Note: the PDK is modified. The flow below ran on IHP SG13G2 with a modified .lib file, in which the cells' delays, pin capacitances and power were randomly rescaled. The results are therefore not those of the original IHP SG13G2. The other PDK files (.lef, .gds, wire RC) are unchanged.

===== config.mk =====
export PLATFORM = ihp-sg13g2
export DESIGN_NAME = pipelined_rca_adder_flat
export DESIGN_NICKNAME = d
export VERILOG_FILES = /design/src/rtl/pipelined_rca_adder_pkg.sv /design/src/rtl/pipelined_rca_adder_if.sv /design/src/rtl/pipelined_rca_adder_rca_slice.sv /design/src/rtl/pipelined_rca_adder.sv /design/src/flat_wrapper.sv
export SDC_FILE = /design/constraint.sdc
export NUM_CORES = 1
export LEC_CHECK = 0
export CORE_MARGIN = 20
export CORE_UTILIZATION = 61
export CTS_CLUSTER_DIAMETER = 80
export DETAILED_ROUTE_END_ITERATION = 7
export DONT_BUFFER_PORTS = 1
export GPL_ROUTABILITY_DRIVEN = 0
export LIB_FILES = /design/modified/sg13g2_stdcell_typ_1p20V_25C.lib
export PLACE_DENSITY = 0.85
export SLEW_MARGIN = 10
export SYNTH_ARGS = -nofsm -noshare
export SYNTH_HDL_FRONTEND = slang
export SYNTH_SLANG_ARGS = --single-unit

===== constraint.sdc =====
create_clock -name clk -period 1.4 [get_ports clk]
set_clock_uncertainty 0.1 [all_clocks]
set_input_delay 0.28 -clock clk [delete_from_list [all_inputs] [get_ports clk]]
set_output_delay 0.28 -clock clk [all_outputs]
set_load 0.1 [all_outputs]

===== src/rtl/pipelined_rca_adder_pkg.sv =====
`default_nettype none
// ----------------------------------------------------------------------------
// pipelined_rca_adder_pkg : shared constants and sizing helper (rev 1.0)
// ----------------------------------------------------------------------------
package pipelined_rca_adder_pkg;

  localparam int SLICE_DEFAULT = 4;
  localparam int WIDTH_DEFAULT = 16;

  function automatic int num_stages(input int width, input int slice);
    return width / slice;
  endfunction

endpackage
`default_nettype wire


===== src/rtl/pipelined_rca_adder_if.sv =====
`default_nettype none
// ----------------------------------------------------------------------------
// pipelined_rca_adder_if : operand/result valid-ready bus (rev 1.0)
// ----------------------------------------------------------------------------
interface pipelined_rca_adder_if
  import pipelined_rca_adder_pkg::*;
#(
  parameter int WIDTH = WIDTH_DEFAULT
);

  logic             in_valid;
  logic             in_ready;
  logic [WIDTH-1:0] a;
  logic [WIDTH-1:0] b;
  logic             cin;
  logic             sub;
  logic             out_valid;
  logic             out_ready;
  logic [WIDTH-1:0] sum;
  logic             cout;
  logic             ovf;

  modport master (
    output in_valid, a, b, cin, sub, out_ready,
    input  in_ready, out_valid, sum, cout, ovf
  );

  modport slave (
    input  in_valid, a, b, cin, sub, out_ready,
    output in_ready, out_valid, sum, cout, ovf
  );

endinterface
`default_nettype wire


===== src/rtl/pipelined_rca_adder_rca_slice.sv =====
`default_nettype none
// ----------------------------------------------------------------------------
// rca_slice : SLICE-bit combinational ripple-carry adder (rev 1.0)
// ----------------------------------------------------------------------------
module rca_slice
  import pipelined_rca_adder_pkg::*;
#(
  parameter int SLICE = SLICE_DEFAULT
) (
  input  logic [SLICE-1:0] a_i,
  input  logic [SLICE-1:0] b_i,
  input  logic             cin_i,
  output logic [SLICE-1:0] sum_o,
  output logic             cout_o,
  output logic             cmsb_o
);

  logic [SLICE:0] carry;

  assign carry[0] = cin_i;

  for (genvar i = 0; i < SLICE; i++) begin : g_bit
    assign sum_o[i]     = a_i[i] ^ b_i[i] ^ carry[i];
    assign carry[i + 1] = (a_i[i] & b_i[i]) | (carry[i] & (a_i[i] ^ b_i[i]));
  end

  assign cout_o = carry[SLICE];
  // carry into the top bit; XOR with cout_o gives signed overflow
  assign cmsb_o = carry[SLICE-1];

endmodule
`default_nettype wire


===== src/rtl/pipelined_rca_adder.sv =====
`default_nettype none
// ----------------------------------------------------------------------------
// pipelined_rca_adder : elastic pipelined ripple-carry adder/subtractor (rev 1.0)
// ----------------------------------------------------------------------------
module pipelined_rca_adder
  import pipelined_rca_adder_pkg::*;
#(
  parameter int WIDTH = WIDTH_DEFAULT,
  parameter int SLICE = SLICE_DEFAULT
) (
  input  logic                 clk,
  input  logic                 rst_n,
  pipelined_rca_adder_if.slave bus
);

  localparam int NUM_STAGES = num_stages(WIDTH, SLICE);

  typedef struct packed {
    logic             valid;
    logic             carry;
    logic             ovf;
    logic [WIDTH-1:0] sum;
    logic [WIDTH-1:0] a;
    logic [WIDTH-1:0] b;
  } stage_t;

  stage_t                  stage_q [NUM_STAGES];
  stage_t                  in_stage;
  logic [NUM_STAGES-1:0]   valid;
  logic [NUM_STAGES-1:0]   ready;

  always_comb begin
    in_stage       = '0;
    in_stage.valid = bus.in_valid;
    in_stage.carry = bus.sub | bus.cin;
    in_stage.a     = bus.a;
    in_stage.b     = bus.sub ? ~bus.b : bus.b;
  end

  for (genvar k = 0; k < NUM_STAGES; k++) begin : g_stage
    stage_t           src;
    stage_t           stage_d;
    logic [SLICE-1:0] slice_sum;
    logic             slice_cout;
    logic             slice_cmsb;

    if (k == 0) begin : g_src_input
      assign src = in_stage;
    end else begin : g_src_prev
      assign src = stage_q[k-1];
    end

    assign valid[k] = stage_q[k].valid;
    // Flattened form of ready_k = !valid_k || ready_{k+1}: a stage can take
    // data unless it and every stage downstream are full and the sink stalls.
    assign ready[k] = bus.out_ready || !(&valid[NUM_STAGES-1:k]);

    rca_slice #(
      .SLICE (SLICE)
    ) u_slice (
      .a_i    (src.a[k*SLICE +: SLICE]),
      .b_i    (src.b[k*SLICE +: SLICE]),
      .cin_i  (src.carry),
      .sum_o  (slice_sum),
      .cout_o (slice_cout),
      .cmsb_o (slice_cmsb)
    );

    always_comb begin
      stage_d                        = src;
      stage_d.sum[k*SLICE +: SLICE]  = slice_sum;
      stage_d.carry                  = slice_cout;
      stage_d.ovf                    = slice_cmsb ^ slice_cout;
    end

    always_ff @(posedge clk or negedge rst_n) begin
      if (!rst_n) begin
        stage_q[k] <= '0;
      end else if (ready[k]) begin
        if (src.valid) begin
          stage_q[k] <= stage_d;
        end else begin
          stage_q[k].valid <= 1'b0;
        end
      end
    end
  end

  assign bus.in_ready  = ready[0];
  assign bus.out_valid = stage_q[NUM_STAGES-1].valid;
  assign bus.sum       = stage_q[NUM_STAGES-1].sum;
  assign bus.cout      = stage_q[NUM_STAGES-1].carry;
  assign bus.ovf       = stage_q[NUM_STAGES-1].ovf;

endmodule
`default_nettype wire


===== src/flat_wrapper.sv =====
// flat-port wrapper written by rule: the top's interface ports become plain ports
module pipelined_rca_adder_flat import pipelined_rca_adder_pkg::*;
#(
  parameter int WIDTH = WIDTH_DEFAULT,
  parameter int SLICE = SLICE_DEFAULT
)
  (clk, rst_n, bus_in_valid, bus_a, bus_b, bus_cin, bus_sub, bus_out_ready, bus_in_ready, bus_out_valid, bus_sum, bus_cout, bus_ovf);
  pipelined_rca_adder_if #(.WIDTH(WIDTH)) bus_i ();
  input  logic clk;
  input  logic rst_n;
  input wire logic [$bits(bus_i.in_valid)-1:0] bus_in_valid;
  input wire logic [$bits(bus_i.a)-1:0] bus_a;
  input wire logic [$bits(bus_i.b)-1:0] bus_b;
  input wire logic [$bits(bus_i.cin)-1:0] bus_cin;
  input wire logic [$bits(bus_i.sub)-1:0] bus_sub;
  input wire logic [$bits(bus_i.out_ready)-1:0] bus_out_ready;
  output wire logic [$bits(bus_i.in_ready)-1:0] bus_in_ready;
  output wire logic [$bits(bus_i.out_valid)-1:0] bus_out_valid;
  output wire logic [$bits(bus_i.sum)-1:0] bus_sum;
  output wire logic [$bits(bus_i.cout)-1:0] bus_cout;
  output wire logic [$bits(bus_i.ovf)-1:0] bus_ovf;
  assign bus_i.in_valid = bus_in_valid;
  assign bus_i.a = bus_a;
  assign bus_i.b = bus_b;
  assign bus_i.cin = bus_cin;
  assign bus_i.sub = bus_sub;
  assign bus_i.out_ready = bus_out_ready;
  assign bus_in_ready = bus_i.in_ready;
  assign bus_out_valid = bus_i.out_valid;
  assign bus_sum = bus_i.sum;
  assign bus_cout = bus_i.cout;
  assign bus_ovf = bus_i.ovf;
  pipelined_rca_adder #(.WIDTH(WIDTH), .SLICE(SLICE)) u_core (.clk(clk), .rst_n(rst_n), .bus(bus_i));
endmodule

===== ihp-sg13g2_excerpts/config.mk =====
# Some lines of ihp-sg13g2/config.mk
# The design's config.mk overrides what is set with ?=.
export DONT_USE_CELLS += \
sg13g2_lgcp_1 \
sg13g2_sighold \
sg13g2_slgcp_1 \
sg13g2_dfrbp_2
export IO_PLACER_V ?= Metal2
export IO_PLACER_H ?= Metal3
export CORE_MARGIN ?= 17.5
export PLACE_DENSITY ?= 0.65
export MIN_ROUTING_LAYER    ?= Metal2
export MAX_ROUTING_LAYER    ?= Metal5

===== ihp-sg13g2_excerpts/tech.lef =====
# Some lines of ihp-sg13g2/lef/sg13g2_tech.lef
LAYER Metal2
  TYPE ROUTING ;
  DIRECTION VERTICAL ;
  PITCH 0.48 ;
  WIDTH 0.20 ;
END Metal2
LAYER Metal3
  TYPE ROUTING ;
  DIRECTION HORIZONTAL ;
  PITCH 0.42 ;
  WIDTH 0.20 ;
END Metal3
LAYER Metal4
  TYPE ROUTING ;
  DIRECTION VERTICAL ;
  PITCH 0.48 ;
  WIDTH 0.20 ;
END Metal4
LAYER Metal5
  TYPE ROUTING ;
  DIRECTION HORIZONTAL ;
  PITCH 0.42 ;
  WIDTH 0.20 ;
END Metal5
# Some lines of ihp-sg13g2/lef/sg13g2_stdcell.lef
SITE CoreSite
  CLASS CORE ;
  SIZE 0.48 BY 3.78 ;
END CoreSite

===== ihp-sg13g2_excerpts/setRC.tcl =====
# Some lines of ihp-sg13g2/setRC.tcl
# Resistance in kohm and capacitance in pF, per um of wire. Final timing uses extracted values instead.
set_layer_rc -layer Metal2 -resistance 2.53519E-03 -capacitance 1.69121E-04
set_layer_rc -layer Metal3 -resistance 1.54329E-03 -capacitance 1.82832E-04
set_layer_rc -layer Metal4 -resistance 6.31424E-04 -capacitance 1.66454E-04
set_layer_rc -layer Metal5 -resistance 6.84051E-04 -capacitance 8.57431E-05
set_wire_rc -signal -resistance 2.07259E-03 -capacitance 1.73072E-04
set_wire_rc -clock -resistance 2.48603E-03 -capacitance 1.44812E-04

===== ihp-sg13g2_excerpts/modified/cells.lib =====
/* modified .lib (not the original values) */
/* Excerpt of the modified library that the flow read. Cells: for some kinds of gate, the type with
   the most instances after synthesis (run 1). Some cells of the worst setup path after synthesis
   (run 1) are included. Some of that path's arcs have their delay table, with only the index points
   near the path's slews and loads. Of an arc's conditions, only those that set its delay on the
   path are kept. Further tables are examples, with their first few index points only. Other cells,
   attributes and tables are omitted. */
/* /design/modified/sg13g2_stdcell_typ_1p20V_25C.lib (modified) */
library (sg13g2_stdcell_typ_1p20V_25C) {
  delay_model : table_lookup;
  capacitive_load_unit (1,pf);
  leakage_power_unit : "1pW";
  time_unit : "1ns";
  voltage_unit : "1V";
  nom_voltage : 1.2;
  power_lut_template (POWER_7x7ds1) {
    variable_1 : input_transition_time;
    variable_2 : total_output_net_capacitance;
  }
  lu_table_template (TIMING_DELAY_7x7ds1) {
    variable_1 : input_net_transition;
    variable_2 : total_output_net_capacitance;
  }
  power_lut_template (passive_POWER_7x1ds1) {
    variable_1 : input_transition_time;
  }
  cell (sg13g2_a21oi_1) {
    area : 9.072;
    cell_leakage_power : 69.831;
    pin (Y) {
      direction : "output";
      function : "!((A1*A2)+B1)";
      max_capacitance : 0.3;
      timing () {
        related_pin : "A1";
        timing_sense : negative_unate;
        timing_type : combinational;
        cell_rise (TIMING_DELAY_7x7ds1) {
          index_1 ("0.0186, 0.0966, 0.174");
          index_2 ("0.001, 0.0234");
          values ( \
            "0.0375282, 0.142962", \
            "0.0581182, 0.16893", \
            "0.0693893, 0.190762" \
          );
        }
      }
    }
    pin (A1) {
      direction : "input";
      capacitance : 0.00250155;
      rise_capacitance : 0.00247831;
      fall_capacitance : 0.00252479;
    }
    pin (A2) {
      direction : "input";
      capacitance : 0.00253108;
      rise_capacitance : 0.00256953;
      fall_capacitance : 0.00249262;
    }
    pin (B1) {
      direction : "input";
      capacitance : 0.00238898;
      rise_capacitance : 0.0024475;
      fall_capacitance : 0.00233047;
    }
  }
  cell (sg13g2_and2_1) {
    area : 9.072;
    cell_leakage_power : 111.464;
    pin (X) {
      direction : "output";
      function : "(A*B)";
      max_capacitance : 0.3;
    }
    pin (A) {
      direction : "input";
      capacitance : 0.00233916;
      rise_capacitance : 0.00234082;
      fall_capacitance : 0.00233748;
    }
    pin (B) {
      direction : "input";
      capacitance : 0.00233323;
      rise_capacitance : 0.00238234;
      fall_capacitance : 0.00228412;
    }
  }
  cell (sg13g2_and4_1) {
    area : 14.5152;
    pin (X) {
      direction : "output";
      function : "(A*B*C*D)";
      max_capacitance : 0.3;
      timing () {
        related_pin : "D";
        timing_sense : positive_unate;
        timing_type : combinational;
        cell_rise (TIMING_DELAY_7x7ds1) {
          index_1 ("0.0186, 0.0966");
          index_2 ("0.001, 0.0234");
          values ( \
            "0.107545, 0.171337", \
            "0.129067, 0.193153" \
          );
        }
      }
    }
    pin (A) {
      direction : "input";
      capacitance : 0.00218019;
      rise_capacitance : 0.00216789;
      fall_capacitance : 0.00219249;
    }
    pin (B) {
      direction : "input";
      capacitance : 0.00229613;
      rise_capacitance : 0.00232784;
      fall_capacitance : 0.00226441;
    }
    pin (C) {
      direction : "input";
      capacitance : 0.00229189;
      rise_capacitance : 0.00233217;
      fall_capacitance : 0.00225162;
    }
    pin (D) {
      direction : "input";
      capacitance : 0.00229922;
      rise_capacitance : 0.00234818;
      fall_capacitance : 0.00225025;
    }
  }
  cell (sg13g2_buf_2) {
    area : 9.072;
    cell_leakage_power : 94.4034;
    pin (X) {
      direction : "output";
      function : "A";
      max_capacitance : 0.6;
    }
    pin (A) {
      direction : "input";
      capacitance : 0.00227876;
      rise_capacitance : 0.00231681;
      fall_capacitance : 0.0022407;
    }
  }
  cell (sg13g2_buf_8) {
    area : 23.5872;
    pin (X) {
      direction : "output";
      function : "A";
      max_capacitance : 2.4;
      timing () {
        related_pin : "A";
        timing_sense : positive_unate;
        timing_type : combinational;
        cell_rise (TIMING_DELAY_7x7ds1) {
          index_1 ("0.0186, 0.0966");
          index_2 ("0.001, 0.1872, 0.312");
          values ( \
            "0.0463724, 0.10683, 0.14324", \
            "0.0777532, 0.139187, 0.175473" \
          );
        }
      }
    }
    pin (A) {
      direction : "input";
      capacitance : 0.00745223;
      rise_capacitance : 0.0075767;
      fall_capacitance : 0.00732777;
    }
  }
  cell (sg13g2_dfrbpq_1) {
    area : 48.9888;
    cell_leakage_power : 321.625;
    pin (Q) {
      direction : "output";
      function : "IQ";
      max_capacitance : 0.3;
      timing () {
        related_pin : "CLK";
        timing_sense : non_unate;
        timing_type : rising_edge;
        cell_rise (TIMING_DELAY_7x7ds1) {
          index_1 ("0.0186, 0.0966, 0.174");
          index_2 ("0.0648, 0.108, 0.18");
          values ( \
            "0.363681, 0.492787, 0.707898", \
            "0.404618, 0.533808, 0.749057", \
            "0.432186, 0.561336, 0.776499" \
          );
        }
      }
    }
    pin (CLK) {
      direction : "input";
      capacitance : 0.00216035;
      rise_capacitance : 0.00231609;
      fall_capacitance : 0.00197865;
      internal_power () {
        rise_power (passive_POWER_7x1ds1) {
          index_1 ("0.0186, 0.0966, 0.174");
          values ( \
            "0.0181168, 0.0174832, 0.0175265" \
          );
        }
      }
    }
    pin (D) {
      direction : "input";
      capacitance : 0.0011073;
      rise_capacitance : 0.00109943;
      fall_capacitance : 0.00111518;
    }
    pin (RESET_B) {
      direction : "input";
      capacitance : 0.00396759;
      rise_capacitance : 0.00397534;
      fall_capacitance : 0.00396114;
    }
    ff (IQ,IQN) {
      clear : "RESET_B'";
      clocked_on : "CLK";
      next_state : "D";
    }
  }
  cell (sg13g2_inv_1) {
    area : 5.4432;
    cell_leakage_power : 49.7725;
    pin (Y) {
      direction : "output";
      function : "!(A)";
      max_capacitance : 0.3;
    }
    pin (A) {
      direction : "input";
      capacitance : 0.00249468;
      rise_capacitance : 0.0025397;
      fall_capacitance : 0.00244967;
    }
  }
  cell (sg13g2_inv_2) {
    area : 7.2576;
    pin (Y) {
      direction : "output";
      function : "!(A)";
      max_capacitance : 0.6;
      timing () {
        related_pin : "A";
        timing_sense : negative_unate;
        timing_type : combinational;
        cell_fall (TIMING_DELAY_7x7ds1) {
          index_1 ("0.0186, 0.0966");
          index_2 ("0.078, 0.1296, 0.216");
          values ( \
            "0.0987251, 0.151704, 0.240382", \
            "0.144187, 0.198299, 0.28704" \
          );
        }
      }
    }
    pin (A) {
      direction : "input";
      capacitance : 0.00493715;
      rise_capacitance : 0.00502547;
      fall_capacitance : 0.00484881;
    }
  }
  cell (sg13g2_mux2_1) {
    area : 18.144;
    cell_leakage_power : 216.778;
    pin (X) {
      direction : "output";
      function : "(!S*A0)+(S*A1)";
      max_capacitance : 0.3;
      timing () {
        related_pin : "S";
        timing_sense : negative_unate;
        timing_type : combinational;
        when : "(A0 * !A1)";
        cell_fall (TIMING_DELAY_7x7ds1) {
          index_1 ("0.0186, 0.0966");
          index_2 ("0.001, 0.0234");
          values ( \
            "0.135835, 0.20059", \
            "0.168552, 0.233237" \
          );
        }
      }
      internal_power () {
        related_pin : "S";
        rise_power (POWER_7x7ds1) {
          index_1 ("0.0186, 0.0966");
          index_2 ("0.001, 0.0234, 0.039");
          values ( \
            "0.0118906, 0.0123892, 0.0124252", \
            "0.0117709, 0.0122442, 0.0123207" \
          );
        }
      }
    }
    pin (A0) {
      direction : "input";
      capacitance : 0.00286397;
      rise_capacitance : 0.0029077;
      fall_capacitance : 0.00282022;
    }
    pin (A1) {
      direction : "input";
      capacitance : 0.00297115;
      rise_capacitance : 0.00301471;
      fall_capacitance : 0.00292759;
    }
    pin (S) {
      direction : "input";
      capacitance : 0.00520182;
      rise_capacitance : 0.00524949;
      fall_capacitance : 0.00515415;
    }
  }
  cell (sg13g2_nand2_1) {
    area : 7.2576;
    cell_leakage_power : 39.8103;
    pin (Y) {
      direction : "output";
      function : "!(A*B)";
      max_capacitance : 0.3;
      timing () {
        related_pin : "B";
        timing_sense : negative_unate;
        timing_type : combinational;
        cell_rise (TIMING_DELAY_7x7ds1) {
          index_1 ("0.0966, 0.174, 0.3294");
          index_2 ("0.001, 0.0234");
          values ( \
            "0.0470129, 0.120126", \
            "0.0593441, 0.15129", \
            "0.0756467, 0.200116" \
          );
        }
      }
    }
    pin (A) {
      direction : "input";
      capacitance : 0.00268391;
      rise_capacitance : 0.00272271;
      fall_capacitance : 0.00264512;
    }
    pin (B) {
      direction : "input";
      capacitance : 0.00276965;
      rise_capacitance : 0.00287931;
      fall_capacitance : 0.00265999;
    }
  }
  cell (sg13g2_nor2_1) {
    area : 7.2576;
    cell_leakage_power : 52.2418;
    pin (Y) {
      direction : "output";
      function : "!(A+B)";
      max_capacitance : 0.3;
    }
    pin (A) {
      direction : "input";
      capacitance : 0.00297987;
      rise_capacitance : 0.00295194;
      fall_capacitance : 0.0030078;
    }
    pin (B) {
      direction : "input";
      capacitance : 0.00286068;
      rise_capacitance : 0.00293291;
      fall_capacitance : 0.00278843;
    }
  }
  cell (sg13g2_nor2b_2) {
    area : 12.7008;
    pin (Y) {
      direction : "output";
      function : "!(A+!B_N)";
      max_capacitance : 0.6;
      timing () {
        related_pin : "B_N";
        timing_sense : positive_unate;
        timing_type : combinational;
        cell_rise (TIMING_DELAY_7x7ds1) {
          index_1 ("0.174, 0.3294, 0.6408, 1.263");
          index_2 ("0.001, 0.0468, 0.078");
          values ( \
            "0.178706, 0.350489, 0.46395", \
            "0.225409, 0.399207, 0.512715", \
            "0.290031, 0.4695, 0.58303", \
            "0.377178, 0.569231, 0.682368" \
          );
        }
      }
    }
    pin (A) {
      direction : "input";
      capacitance : 0.00555822;
      rise_capacitance : 0.00571142;
      fall_capacitance : 0.00540502;
    }
    pin (B_N) {
      direction : "input";
      capacitance : 0.00262686;
      rise_capacitance : 0.00267052;
      fall_capacitance : 0.0025832;
    }
  }
  cell (sg13g2_o21ai_1) {
    area : 9.072;
    cell_leakage_power : 120.308;
    pin (Y) {
      direction : "output";
      function : "!((A1+A2)*B1)";
      max_capacitance : 0.3;
      timing () {
        related_pin : "A1";
        timing_sense : negative_unate;
        timing_type : combinational;
        cell_rise (TIMING_DELAY_7x7ds1) {
          index_1 ("0.0186, 0.0966");
          index_2 ("0.001, 0.0234");
          values ( \
            "0.0741941, 0.248226", \
            "0.105837, 0.284196" \
          );
        }
      }
    }
    pin (A1) {
      direction : "input";
      capacitance : 0.00269724;
      rise_capacitance : 0.00277134;
      fall_capacitance : 0.00262314;
    }
    pin (A2) {
      direction : "input";
      capacitance : 0.00267248;
      rise_capacitance : 0.00282203;
      fall_capacitance : 0.00252293;
    }
    pin (B1) {
      direction : "input";
      capacitance : 0.0025677;
      rise_capacitance : 0.0026397;
      fall_capacitance : 0.00249571;
    }
  }
  cell (sg13g2_or2_1) {
    area : 9.072;
    cell_leakage_power : 96.5118;
    pin (X) {
      direction : "output";
      function : "(A+B)";
      max_capacitance : 0.3;
      timing () {
        related_pin : "A";
        timing_sense : positive_unate;
        timing_type : combinational;
        cell_rise (TIMING_DELAY_7x7ds1) {
          index_1 ("0.0186, 0.0966");
          index_2 ("0.001, 0.0234");
          values ( \
            "0.065949, 0.143139", \
            "0.109431, 0.187233" \
          );
        }
      }
    }
    pin (A) {
      direction : "input";
      capacitance : 0.00180219;
      rise_capacitance : 0.00179529;
      fall_capacitance : 0.00180908;
    }
    pin (B) {
      direction : "input";
      capacitance : 0.0016769;
      rise_capacitance : 0.00171474;
      fall_capacitance : 0.00163905;
    }
  }
  cell (sg13g2_xnor2_1) {
    area : 14.5152;
    cell_leakage_power : 107.122;
    pin (Y) {
      direction : "output";
      function : "!(A^B)";
      max_capacitance : 0.3;
      timing () {
        related_pin : "A";
        timing_sense : non_unate;
        timing_type : combinational;
        cell_rise (TIMING_DELAY_7x7ds1) {
          index_1 ("0.0186, 0.0966");
          index_2 ("0.001, 0.0234, 0.039");
          values ( \
            "0.0375333, 0.128626, 0.190679", \
            "0.0565371, 0.150822, 0.213127" \
          );
        }
      }
      internal_power () {
        related_pin : "B";
        rise_power (POWER_7x7ds1) {
          index_1 ("0.0186, 0.0966");
          index_2 ("0.001, 0.0234");
          values ( \
            "0.0107388, 0.0106942", \
            "0.0102836, 0.0104964" \
          );
        }
      }
    }
    pin (A) {
      direction : "input";
      capacitance : 0.00455365;
      rise_capacitance : 0.00458053;
      fall_capacitance : 0.00452677;
    }
    pin (B) {
      direction : "input";
      capacitance : 0.00412153;
      rise_capacitance : 0.00413878;
      fall_capacitance : 0.00410428;
    }
  }
}

Results with the modified .lib:
Word-level counts from Yosys, hierarchy flattened
Cells that the tools add are included.

Bitwise gates (word level): 83. Mux-type cells: 5. Reductions and logical operators: 15.

Operators by type and width (number): $xor A1 B1 Y1 (33); $and A1 B1 Y1 (32); $or A1 B1 Y1 (17); $mux W16 (1); $not A16 Y16 (1); $reduce_and A2 Y1 (5); $logic_not A1 Y1 (4); $logic_or A1 B1 Y1 (4); $mux W1 (4); $reduce_and A4 Y1 (1); $reduce_and A3 Y1 (1).

Output and inout port bits: 20. Bits in registers: 145. Logic and storage cells: 122. Input bits: 38.

Depth between registers and ports, before layout
Gate-level depths: netlist (run 1).

Word-level depth: 11. Mapped depth: 8. Mapped depth without buffers: 7.

By module
Synthesis (run 1) repeated with hierarchy kept, for this count alone.

Cells, all modules: 356. Area, all modules: 8344.1 um^2.

By module, submodules not included: pipelined_rca_adder (instances 1, area each 6987.3 um^2, cells each 232); rca_slice (instances 4, area each 339.2 um^2, cells each 31).

Worst setup path after synthesis (run 1)
No wires, ideal clock.

Path kind: flip-flop to flip-flop. From: register u_core.bus.out_valid (netlist name). To: register u_core.stage_q (netlist bit u_core.g_stage[1].src[21]). Required time: 1169 ps. Data arrival time: 1443 ps. Stages on the path, launching flop included: 8. Slack: -274 ps. Buffers on the path: 2. Path through: dfrbpq_1 nor2b_2 and4_1 inv_2 nand2_1 buf_2 buf_8 mux2_1.

Cells in the longest elaborated chain, start to end: 4.

RTL lines: $reduce_and A4 Y1 (line pipelined_rca_adder.sv:56) `assign ready[k] = bus.out_ready || !(&valid[NUM_STAGES-1:k]);`; $logic_not A1 Y1 (line pipelined_rca_adder.sv:56); $logic_or A1 B1 Y1 (line pipelined_rca_adder.sv:56); named net bus_in_ready (line flat_wrapper.sv:17) `output wire logic [$bits(bus_i.in_ready)-1:0] bus_in_ready;`; $reduce_and A2 Y1 (no source line); end signal, assigned by index (line pipelined_rca_adder.sv:81) `stage_q[k] <= stage_d;`; end, declared (line pipelined_rca_adder.sv:27) `stage_t stage_q [NUM_STAGES];`.

The timed path passes the listed nets, and every way through them passes these cells. A chain may end at the register's enable or synchronous reset.

Worst setup path in the final report (run 1)
From: register u_core.bus.out_valid (netlist name). To: output port bus_in_ready.

Cells in the longest elaborated chain, start to end: 3.

RTL lines (line): $reduce_and A4 Y1 (pipelined_rca_adder.sv:56); $logic_not A1 Y1 (pipelined_rca_adder.sv:56); $logic_or A1 B1 Y1 (pipelined_rca_adder.sv:56); end, declared (flat_wrapper.sv:17).

Every way passes these cells.

The excerpt's cells in the synthesized netlist (run 1)
Instances and area: dfrbpq_1 (number 97, area 4751.9 um^2); mux2_1 (number 61, area 1106.8 um^2); o21ai_1 (number 43, area 390.1 um^2); nand2_1 (number 42, area 304.8 um^2); xnor2_1 (number 30, area 435.5 um^2); nor2_1 (number 12, area 87.1 um^2); a21oi_1 (number 9, area 81.6 um^2); and2_1 (number 8, area 72.6 um^2); inv_1 (number 8, area 43.5 um^2); buf_2 (number 7, area 63.5 um^2); buf_8 (number 4, area 94.3 um^2); or2_1 (number 3, area 27.2 um^2); and4_1 (number 1, area 14.5 um^2); nor2b_2 (number 1, area 12.7 um^2); inv_2 (number 1, area 7.3 um^2); other types (13) (number 49, area 567.9 um^2); total (number 376, area 8061.4 um^2).

Cell delays on the worst setup path before layout (run 1)
No wires, ideal clock.

Path kind: flip-flop to flip-flop. Clock arrival at the launching flip-flop: 0.0000 ns.

Arcs: dfrbpq_1 (pins CLK -> Q, edges rise -> rise, slew at the input 0.0000 ns, fanout 2, load capacitance 0.1027 pF, arc delay 0.4671 ns); nor2b_2 (pins B_N -> Y, edges rise -> rise, slew at the input 0.4546 ns, fanout 5, load capacitance 0.0119 pF, arc delay 0.2934 ns); and4_1 (pins D -> X, edges rise -> rise, slew at the input 0.0947 ns, fanout 2, load capacitance 0.0080 pF, arc delay 0.1485 ns); inv_2 (pins A -> Y, edges rise -> fall, slew at the input 0.0447 ns, fanout 4, load capacitance 0.1080 pF, arc delay 0.1450 ns); nand2_1 (pins B -> Y, edges fall -> rise, slew at the input 0.1564 ns, fanout 1, load capacitance 0.0023 pF, arc delay 0.0617 ns); buf_2 (pins A -> X, edges rise -> rise, slew at the input 0.0443 ns, fanout 10, load capacitance 0.0357 pF, arc delay 0.1010 ns); buf_8 (pins A -> X, edges rise -> rise, slew at the input 0.0687 ns, fanout 10, load capacitance 0.0525 pF, arc delay 0.0834 ns); mux2_1 (pins S -> X, edges rise -> fall, slew at the input 0.0342 ns, fanout 1, load capacitance 0.0011 pF, arc delay 0.1427 ns).

Data arrival time: 1.4429 ns. Required time: 1.1689 ns. Slack: -0.2740 ns.

Results with the modified .lib:
==> results of run 1 <==
## cell usage after synthesis
| master | count |
|---|---|
| xnor2_1 | 30 |
| a221oi_1 | 3 |
| and3_1 | 2 |
| a21oi_1 | 9 |
| nor2_1 | 12 |
| or2_1 | 3 |
| xor2_1 | 12 |
| buf_2 | 7 |
| inv_1 | 8 |
| nand3_1 | 3 |
| nor3_1 | 9 |
| nand2b_1 | 4 |
| and4_1 | 1 |
| o21ai_1 | 43 |
| nor2b_2 | 1 |
| nand2_1 | 42 |
| nand4_1 | 2 |
| dfrbpq_1 | 97 |
| buf_1 | 4 |
| buf_4 | 1 |
| and2_1 | 8 |
| a21o_1 | 4 |
| mux2_1 | 61 |
| or3_1 | 2 |
| a21oi_2 | 2 |
| buf_8 | 4 |
| inv_2 | 1 |
| nor2b_1 | 1 |
## cells by family after synthesis
kind of cell              Yosys count
and+or+nand+nor                    90
AOI/OAI and AO/OA                  61
DFF                                97
buffers and inverters              25
muxes                              61
xor gates and xnor gates           42
## power by group
group	switching, uW	internal [uW]
Sequential	984	8120
Clock	574	1130
Combinational	728	1040
Total	2290	10300
## area by class of cell
cell class	instances	area (sq um)	area share
flip-flops and latches	97	4750	0.551
repair buffers	30	221	0.0257
inverters	9	61.7	0.00715
clock buffers	32	528	0.0612
multi-input cells	254	3060	0.355
## critical path, cell delays in order (launching register included)
cell and delay, ns:
dfrbpq_2 0.19, nor2b_2 0.13, and4_2 0.17, inv_8 0.03, buf_2 0.15
## sequential cells by signal (all words and copies together), names as in the netlist
signal	flops
u_core.bus.cout	1
u_core.bus.sum	16
u_core.bus.out_valid	1
u_core.g_stage.src	78
u_core.bus.ovf	1
## per-layer routing
layer | part of all wire | global-route usage | vias to the layer above
Metal1 | - | - | 1443
Metal2 | 0.54 | 0.155 | 1097
Metal3 | 0.45 | 0.107 | 18
Metal4 | 0.0070 | 0 | 0
Metal5 | 0 | 0 | -
## worst min-delay path by stage
stage	from	endpoint	slack, ns	cells past startpoint
floorplan	u_core.g_stage[2].src[37]$_DFFE_PN0P_	u_core.g_stage[2].src[37]$_DFFE_PN0P_	0.17	2
global placement	u_core.g_stage[2].src[37]$_DFFE_PN0P_	u_core.g_stage[2].src[37]$_DFFE_PN0P_	0.18	2
detailed placement	u_core.g_stage[3].src[43]$_DFFE_PN0P_	u_core.g_stage[3].src[43]$_DFFE_PN0P_	0.19	2
CTS	bus_in_valid	u_core.g_stage[1].src[50]$_DFFE_PN0P_	0.02	2
global route	bus_a[6]	u_core.g_stage[1].src[22]$_DFFE_PN0P_	0.02	1
finish	bus_in_valid	u_core.g_stage[1].src[50]$_DFFE_PN0P_	0.03	2
## stage by stage
| stage | util | area [sq um] | setup slack, ns |
|---|---|---|---|
| after floorplan | - | 8080 | 0.0122 |
| after global placement | 0.644 | 8090 | 0.226 |
| after detailed placement | 0.644 | 8090 | 0.193 |
| after CTS | 0.686 | 8620 | 0.0742 |
| after global routing | 0.686 | 8620 | 0.0378 |
| final | 0.686 | 8620 | 0.0925 |
==> reports/qor.yml, run 1 <==
status: "finished, violations left"
violations: "fanout limit"
wl_microns: 10700
num-fill-cells: 535
firstDrtPassIters: 4
ys_seq_elements: 97
yosysSeqAreaShare: 0.589
nets: 447
min_path_type: "input pin to register"
hpwlAfterDp_microns: 8210
syn_inst: 376
placedCellCount: 390
ir_drop_mv: 12.4
syn2layout_area_growth_pct: 6.98
holdBufCountCts: 0
mappedNetlistArea_sq_mm: 0.00806
synth_compound_area_frac: 0.0738
drt_iter0_drc: 106
worstMarginPinSlew_ns: 0.483
syn_nets: 414
fanout_violations: 1
setup.worst_path.start: "u_core.bus.out_valid$_DFFE_PN0P_"
fin_setup_tns_ns: 0
coreArea_sq_mm: 0.0126
cts_setup_buffers: 0
cts_num_sinks: 97
synthDistinctLibCells: 28
dr_wl_metal3_microns: 4850
via_per_inst: 6.06
maxSlewViolCount: 0
die_area_sq_mm: 0.0240
setup_viol: 0
synth.area.top_cells: "dfrbpq_1, mux2_1, xnor2_1, o21ai_1, nand2_1"
crit_fanout: 4
port_buffers: 0
max_slew_margin: 0.807
max_freq_ghz: 0.765
clk_latency_ns: 0.26
die_h_microns: 155
worstSetupEndpoint: "bus_in_ready"
drive_gt1_frac: 0.0948
taps: 0
hold_violations: 0
synth_top_area_frac: 0.589
powerDensity_mw_per_mm2: 1460
finalPower_uw: 12600
grt_pass1_vias: 2692
holdWs_ns: 0.0261
synth_comb_area_leader: "multiplexers"
insertedDiodeCount: 0
clock_path_buffers: 2
worst_ep_arrival_time_ns: 0.93
final_cells: 422
yosysTopAreaCell: "dfrbpq_1"
grt_max_degree: 98
die_w_microns: 155
rsz0062_at_grt: "no"
cts_made_buffers: 17
layout_common_cells: "dfrbpq_1, mux2_1, o21ai_1"
final_common_cell: "dfrbpq_1"
grt_pass1_wl_microns: 17200
post_cts_resize_count: 1
row_count: 29
cp-end-kind: "output port"
gr-total-overflow: 0
dr_total_vias: 2558
ant_nets: 0
cts_root_buffer: "buf_4"
wl_metal2_microns: 5790
reg2reg_from: "u_core.g_stage[3].src[12]$_DFFE_PN0P_"
p_leak_uw: 0.180
dr_wl_metal4_microns: 75
synth-simple-area-share: 0.0925
synthMuxAreaShare: 0.137
wl_per_cell_microns: 25.4
period_minus_slack_ns: 1.31
maxCapViolCount: 0
yosys_warnings: 1
cts.clk_slew.worst_paths_ns: 0.03
r2r_end: "u_core.bus.ovf$_DFFE_PN0P_"
cts_tree: "built"
h-tree-depth: 4
start_util: 0.641
fin_crit_sh: 0.934
synth-xor-area-share: 0.0756
r2r_slack_ns: 0.21
rr_worst_depth: 6
drc: 0
synth.avg_cell_area_sq_um: 21.4
cp-start-kind: "register"
pin_count: 58
worst-setup-path-type: "register to output port"
grtUsageTotal: 0.0639
crit_required_ns: 1.02
antenna_found_initial: 0
No activity file was read; power rests on OpenSTA's default activity.
==> inputs of run 2 (changes only) <==
MAX_ROUTING_LAYER = Metal4   (was unset)
Results with the modified .lib:
==> run 2 against run 1 <==
  * The flow still finishes with violations (fanout limit)
  * First-iteration DRC count is 12% lower
  * Critical path depth unchanged
  * Global-route usage is 2.5 points higher
  * Via count increased by 0.23%
  * Final area stayed put
  * Critical endpoint unchanged
  * Highest routed layer unchanged
==> reports/qor.yml, run 2 (synthesis gave the netlist of run 1 again) <==
crit_required_ns: 1.02  # about the same
holdBufCountCts: 0  # unchanged
regArea_sq_mm: 0.00475  # unchanged
drc: 0  # unchanged
port_buffers: 0  # unchanged
cp_slowest_cell: "dfrbpq_2"
clk_latency_ns: 0.26  # about the same
cts_num_sinks: 97  # unchanged
via_per_inst: 6.08  # +0.23%
crit_fanout: 4  # unchanged
design_area_sq_mm: 0.00862  # unchanged
cts_setup_buffers: 0  # unchanged
die_area_sq_mm: 0.0240  # unchanged
fanout_violations: 1  # unchanged
clock_path_buffers: 2  # unchanged
num-fill-cells: 535  # unchanged
max_slew_margin: 0.808  # about the same
rsz0062_at_grt: "no"
placedCellCount: 390  # unchanged
insertedDiodeCount: 0  # unchanged
maxCapViolCount: 0  # unchanged
gr-total-overflow: 0  # unchanged
firstDrtPassIters: 4  # unchanged
min_path_type: "input pin to register"
antenna_found_initial: 0  # unchanged
cts_made_buffers: 17  # unchanged
drive_gt1_frac: 0.0948  # unchanged
syn2layout_area_growth_pct: 6.98  # unchanged
layout_common_cells: "dfrbpq_1, mux2_1, o21ai_1"
nets: 447  # unchanged
ant_nets: 0  # unchanged
cp-start-kind: "register"
hold_violations: 0  # unchanged
cp-end-kind: "output port"
fin_setup_tns_ns: 0  # unchanged
status: "finished, violations left"
dp_slack_ns: 0.193  # unchanged
final_common_cell: "dfrbpq_1"
cp_cell_sequence: "nor2b_2 -> and4_2 -> inv_8 -> buf_2"
wl_microns: 10700  # -0.24%
worst_ep_arrival_time_ns: 0.93  # about the same
place_area_sq_mm: 0.00809  # unchanged
hpwlAfterDp_microns: 8210  # unchanged
cts_tree: "built"
grt_pass1_wl_microns: 17300  # +0.50%
max_freq_ghz: 0.764  # -0.14%
coreArea_sq_mm: 0.0126  # unchanged
pin_count: 58  # unchanged
die_w_microns: 155  # unchanged
p_leak_uw: 0.180  # unchanged
period_minus_slack_ns: 1.31  # +0.00184 ns
setup_viol: 0  # unchanged
drt_iter0_drc: 93  # -12%
cts_root_buffer: "buf_4"
cp_slowest_stage_delay_ns: 0.19  # about the same
row_count: 29  # unchanged
taps: 0  # unchanged
finalPower_uw: 12600  # about the same
die_h_microns: 155  # unchanged
worst-setup-path-type: "register to output port"
largest_register_ff_count: 78  # unchanged
worst_slack_ns: 0.0906  # -0.00184 ns
grt_pass1_vias: 2696  # +0.15%
worstMarginPinSlew_ns: 0.483  # -0.000133 ns
multi_input_area_sq_mm: 0.00306  # unchanged
maxSlewViolCount: 0  # unchanged
final_cells: 422  # unchanged
h-tree-depth: 4  # unchanged
wl_per_cell_microns: 25.3  # -0.24%
violations: "fanout limit"
ir_drop_mv: 12.4  # about the same
cts.clk_slew.worst_paths_ns: 0.03  # about the same
grtUsageTotal: 0.0893  # +0.0253
grt_max_degree: 98  # unchanged
start_util: 0.641  # unchanged
dr_total_vias: 2564  # +0.23%
powerDensity_mw_per_mm2: 1460  # about the same
fin_crit_sh: 0.935  # +0.00131
run 2: cell counts in the layout (fill, tap and decap cells not counted):
Identical to the previous run, type by type.
run 2: cell type report:
cell class                      instances  share of cell area
Sequential cell                        97               0.551
Multi-Input combinational cell        254               0.355
Clock buffer                           32              0.0612
Timing Repair Buffer                   30              0.0257
Inverter                                9             0.00715
run 2: path summary, 6_finish.rpt:
| check | end | cells after the start | startpoint | slack [ns] |
|---|---|---|---|---|
| hold reg to reg | u_core.g_stage[3].src[43]$_DFFE_PN0P_ | 2 | u_core.g_stage[3].src[43]$_DFFE_PN0P_ | 0.19 |
| max in group asynchronous | u_core.g_stage[2].src[30]$_DFFE_PN0P_ | 0 | rst_n | 1.11 |
| setup reg to reg | u_core.bus.ovf$_DFFE_PN0P_ | 6 | u_core.g_stage[3].src[12]$_DFFE_PN0P_ | 0.20 |
| setup / recovery | bus_in_ready | 4 | u_core.bus.out_valid$_DFFE_PN0P_ | 0.09 |
| min in group asynchronous | u_core.bus.sum[8]$_DFFE_PN0P_ | 0 | rst_n | 0.04 |
| hold / removal | u_core.g_stage[1].src[50]$_DFFE_PN0P_ | 2 | bus_in_valid | 0.03 |
run 2: where the power goes:
group / switching (uW) / internal, uW
Clock: 576 / 1130
Combinational: 730 / 1040
Sequential: 984 / 8130
Total: 2290 / 10300
run 2: critical path: cells and delay by family (launching register included):
kind | cells | cell delay (ns)
buffers and inverters | 2 | 0.18
flip-flops | 1 | 0.19
AND/OR/NAND/NOR | 2 | 0.30
run 2: metal layers:
metal   vias to the layer above  track usage  routed length [microns]
Metal1                     1444            -                        -
Metal2                     1095        0.156                     5800
Metal3                       25        0.106                     4790
Metal4                        0            0                      100
Metal5                        -            -                        0
run 2: metrics by stage:
step	hold WS, ns	utilization
detailed placement	0.187	0.644
floorplan	0.166	-
CTS	0.0168	0.686
global placement	0.178	0.644
finish	0.0261	0.686
global route	0.0199	0.686
run 2: repair_timing:
action                     in CTS  in global routing
setup endpoints to repair       1                  0
resized for setup               1                  0
hold endpoints to repair        0                  0
==> inputs of run 3 (changes only) <==
CORE_UTILIZATION = 65   (was 61)
PLACE_DENSITY = 0.9   (was 0.85)
clock period = 1.6 ns   (was 1.4 ns; I/O delays follow)
Results with the modified .lib:
==> run 3 against run 2 <==
  * The run still ends with fanout limit unresolved
  * Sequential share of layout area grew 0.27 points
  * Clock power shrank 13%
  * Critical path depth is the same
  * Setup slack lost 0.0043 ns
  * Largest power group unchanged
  * Via count grew 2.1%
  * Final cell count shrank 0.95%
  * First-iteration DRC count grew 23%
==> reports/qor.yml, run 3 (synthesis gave the netlist of run 1 again) <==
status: "finished, violations left"
violations: "fanout limit"
row_count: 28  # -3.4%
maxSlewViolCount: 0  # unchanged
worst_slack_ns: 0.0864  # -0.00426 ns
seqPwrFrac: 0.744  # +0.021
powerDensity_mw_per_mm2: 1280  # -12%
grtUsageTotal: 0.0952  # +0.00599
insertedDiodeCount: 0  # unchanged
clock_path_buffers: 2  # unchanged
cp_slowest_cell: "buf_1"
max_slew_margin: 0.807  # about the same
cts_num_sinks: 97  # unchanged
cts_tree: "built"
ir_drop_mv: 13.0  # +5.2%
switchingPower_uw: 2000  # -13%
post-route-util: 0.731  # +0.0455
fin_setup_tns_ns: 0  # unchanged
die_w_microns: 151  # -2.3%
h-tree-depth: 4  # unchanged
worstMarginPinSlew_ns: 0.483  # +0.000264 ns
dr_total_vias: 2619  # +2.1%
syn2layout_area_growth_pct: 6.46
largest_register_ff_count: 78  # unchanged
crit_required_ns: 1.18  # +0.16 ns
grt_pass1_vias: 2681  # -0.56%
die_area_sq_mm: 0.0229  # -4.6%
worst-setup-path-type: "register to output port"
cp-end-kind: "output port"
min_path_type: "input pin to register"
cp_top_family: "simple AND/OR/NAND/NOR gates"
cp_slowest_stage_delay_ns: 0.24  # +0.05 ns
cts_made_buffers: 17  # unchanged
holdCritStartpoint: "bus_in_valid"
p_leak_uw: 0.155  # -14%
fanout_violations: 1  # unchanged
wl_microns: 10900  # +1.9%
max_freq_ghz: 0.661
path_buf_inv: 2  # unchanged
final_cells: 418  # -0.95%
ant_nets: 0  # unchanged
cp-start-kind: "register"
r2r_slack_ns: 0.24  # +0.04 ns
period_minus_slack_ns: 1.51
grt_pass1_wl_microns: 17700  # +2.4%
dp_slack_ns: 0.244  # +0.0507 ns
drive_gt1_frac: 0.0933  # -0.00149
crit_fanout: 5  # +1
start_util: 0.687  # +0.0459
reg2reg_from: "u_core.bus.out_valid$_DFFE_PN0P_"
maxCapViolCount: 0  # unchanged
coreArea_sq_mm: 0.0117  # -6.7%
cts_setup_buffers: 0  # unchanged
wl_per_cell_microns: 26.1  # +2.9%
setup_viol: 0  # unchanged
pwr-share-clk: 0.136  # about the same
hold_end: "u_core.g_stage[1].src[50]$_DFFE_PN0P_"
fin_crit_sh: 0.946
rsz0062_at_grt: "no"
die_h_microns: 151  # -2.3%
swShare: 0.182  # about the same
gr-total-overflow: 0  # unchanged
num-fill-cells: 455  # -15%
via_per_inst: 6.27  # +3.1%
nets: 443  # -0.89%
multi_input_area_sq_mm: 0.00306  # about the same
drc: 0  # unchanged
regArea_sq_mm: 0.00475  # unchanged
internal-power_uw: 9000  # -13%
cts_root_buffer: "buf_4"
drt_iter0_drc: 114  # +23%
pin_count: 58  # unchanged
cp_cell_sequence: "nor2b_2 -> and4_1 -> inv_2 -> buf_1"
worstHoldPathCells: 2  # unchanged
clk_latency_ns: 0.27  # about the same
port_buffers: 0  # unchanged
hpwlAfterDp_microns: 8210  # about the same
final_common_cell: "dfrbpq_1"
combPwrFrac: 0.120  # -0.021
layout_common_cells: "dfrbpq_1, mux2_1, o21ai_1"
rr_worst_depth: 9  # +3
holdBufCountCts: 0  # unchanged
worst_ep_arrival_time_ns: 1.09  # +0.16 ns
placedCellCount: 386  # -1.0%
cts.clk_slew.worst_paths_ns: 0.03  # about the same
hold_violations: 0  # unchanged
holdWs_ns: 0.0564  # +0.0303 ns
firstDrtPassIters: 4  # unchanged
taps: 0  # unchanged
antenna_found_initial: 0  # unchanged
post_cts_resize_count: 0  # -1
r2r_end: "u_core.g_stage[1].src[49]$_DFFE_PN0P_"
grt_max_degree: 98  # unchanged
[run 3: per-layer routing]
metal   wire, microns  GRT usage  vias to the layer above
Metal5              0          -                        -
Metal4            117          0                        0
Metal3           4850      0.107                       34
Metal2           5940      0.175                     1145
Metal1              -          -                     1440
[run 3: through the flow]
stage	instance area, sq um	power (uW)
after floorplan	8060	9300
after global placement	8050	9480
after CTS	8580	11000
after global routing	8580	11300
after detailed placement	8050	9550
final	8580	11000
[run 3: how the worst max path moves through the flow]
| stage | start | endpoint | slack (ns) | cells past startpoint |
|---|---|---|---|---|
| after floorplan | u_core.bus.out_valid$_DFFE_PN0P_ | u_core.g_stage[1].src[21]$_DFFE_PN0P_ | 0.12 | 7 |
| after global placement | bus_out_ready | u_core.g_stage[1].src[49]$_DFFE_PN0P_ | 0.29 | 9 |
| after global routing | u_core.bus.out_valid$_DFFE_PN0P_ | bus_in_ready | 0.005 | 4 |
| after CTS | u_core.bus.out_valid$_DFFE_PN0P_ | bus_in_ready | 0.08 | 4 |
| after detailed placement | bus_out_ready | u_core.g_stage[1].src[49]$_DFFE_PN0P_ | 0.24 | 9 |
| final | u_core.bus.out_valid$_DFFE_PN0P_ | bus_in_ready | 0.09 | 4 |
[run 3: cell type report]
type,instances,share of cell area
Clock buffer,32,0.0615
Inverter,9,0.00592
Multi-Input combinational cell,254,0.356
Sequential cell,97,0.554
Timing Repair Buffer,26,0.0224
[run 3: worst reg2reg max path, delay by kind of cell, from the launching register on]
kind / cells / stage delay, ns
AND/OR/NAND/NOR: 4 / 0.56
buffers and inverters: 3 / 0.29
flip-flops: 1 / 0.20
AO/OA/AOI/OAI: 2 / 0.11
[run 3: power groups by stage]
| stage | Sequential, uW | Combinational, uW | Clock, uW |
|---|---|---|---|
| global route | 8270 | 1440 | 1610 |
| finish | 8180 | 1320 | 1490 |
| CTS | 8210 | 1320 | 1520 |
| floorplan | 8100 | 1200 | 0 |
| detailed placement | 8250 | 1300 | 0 |
| global placement | 8220 | 1260 | 0 |
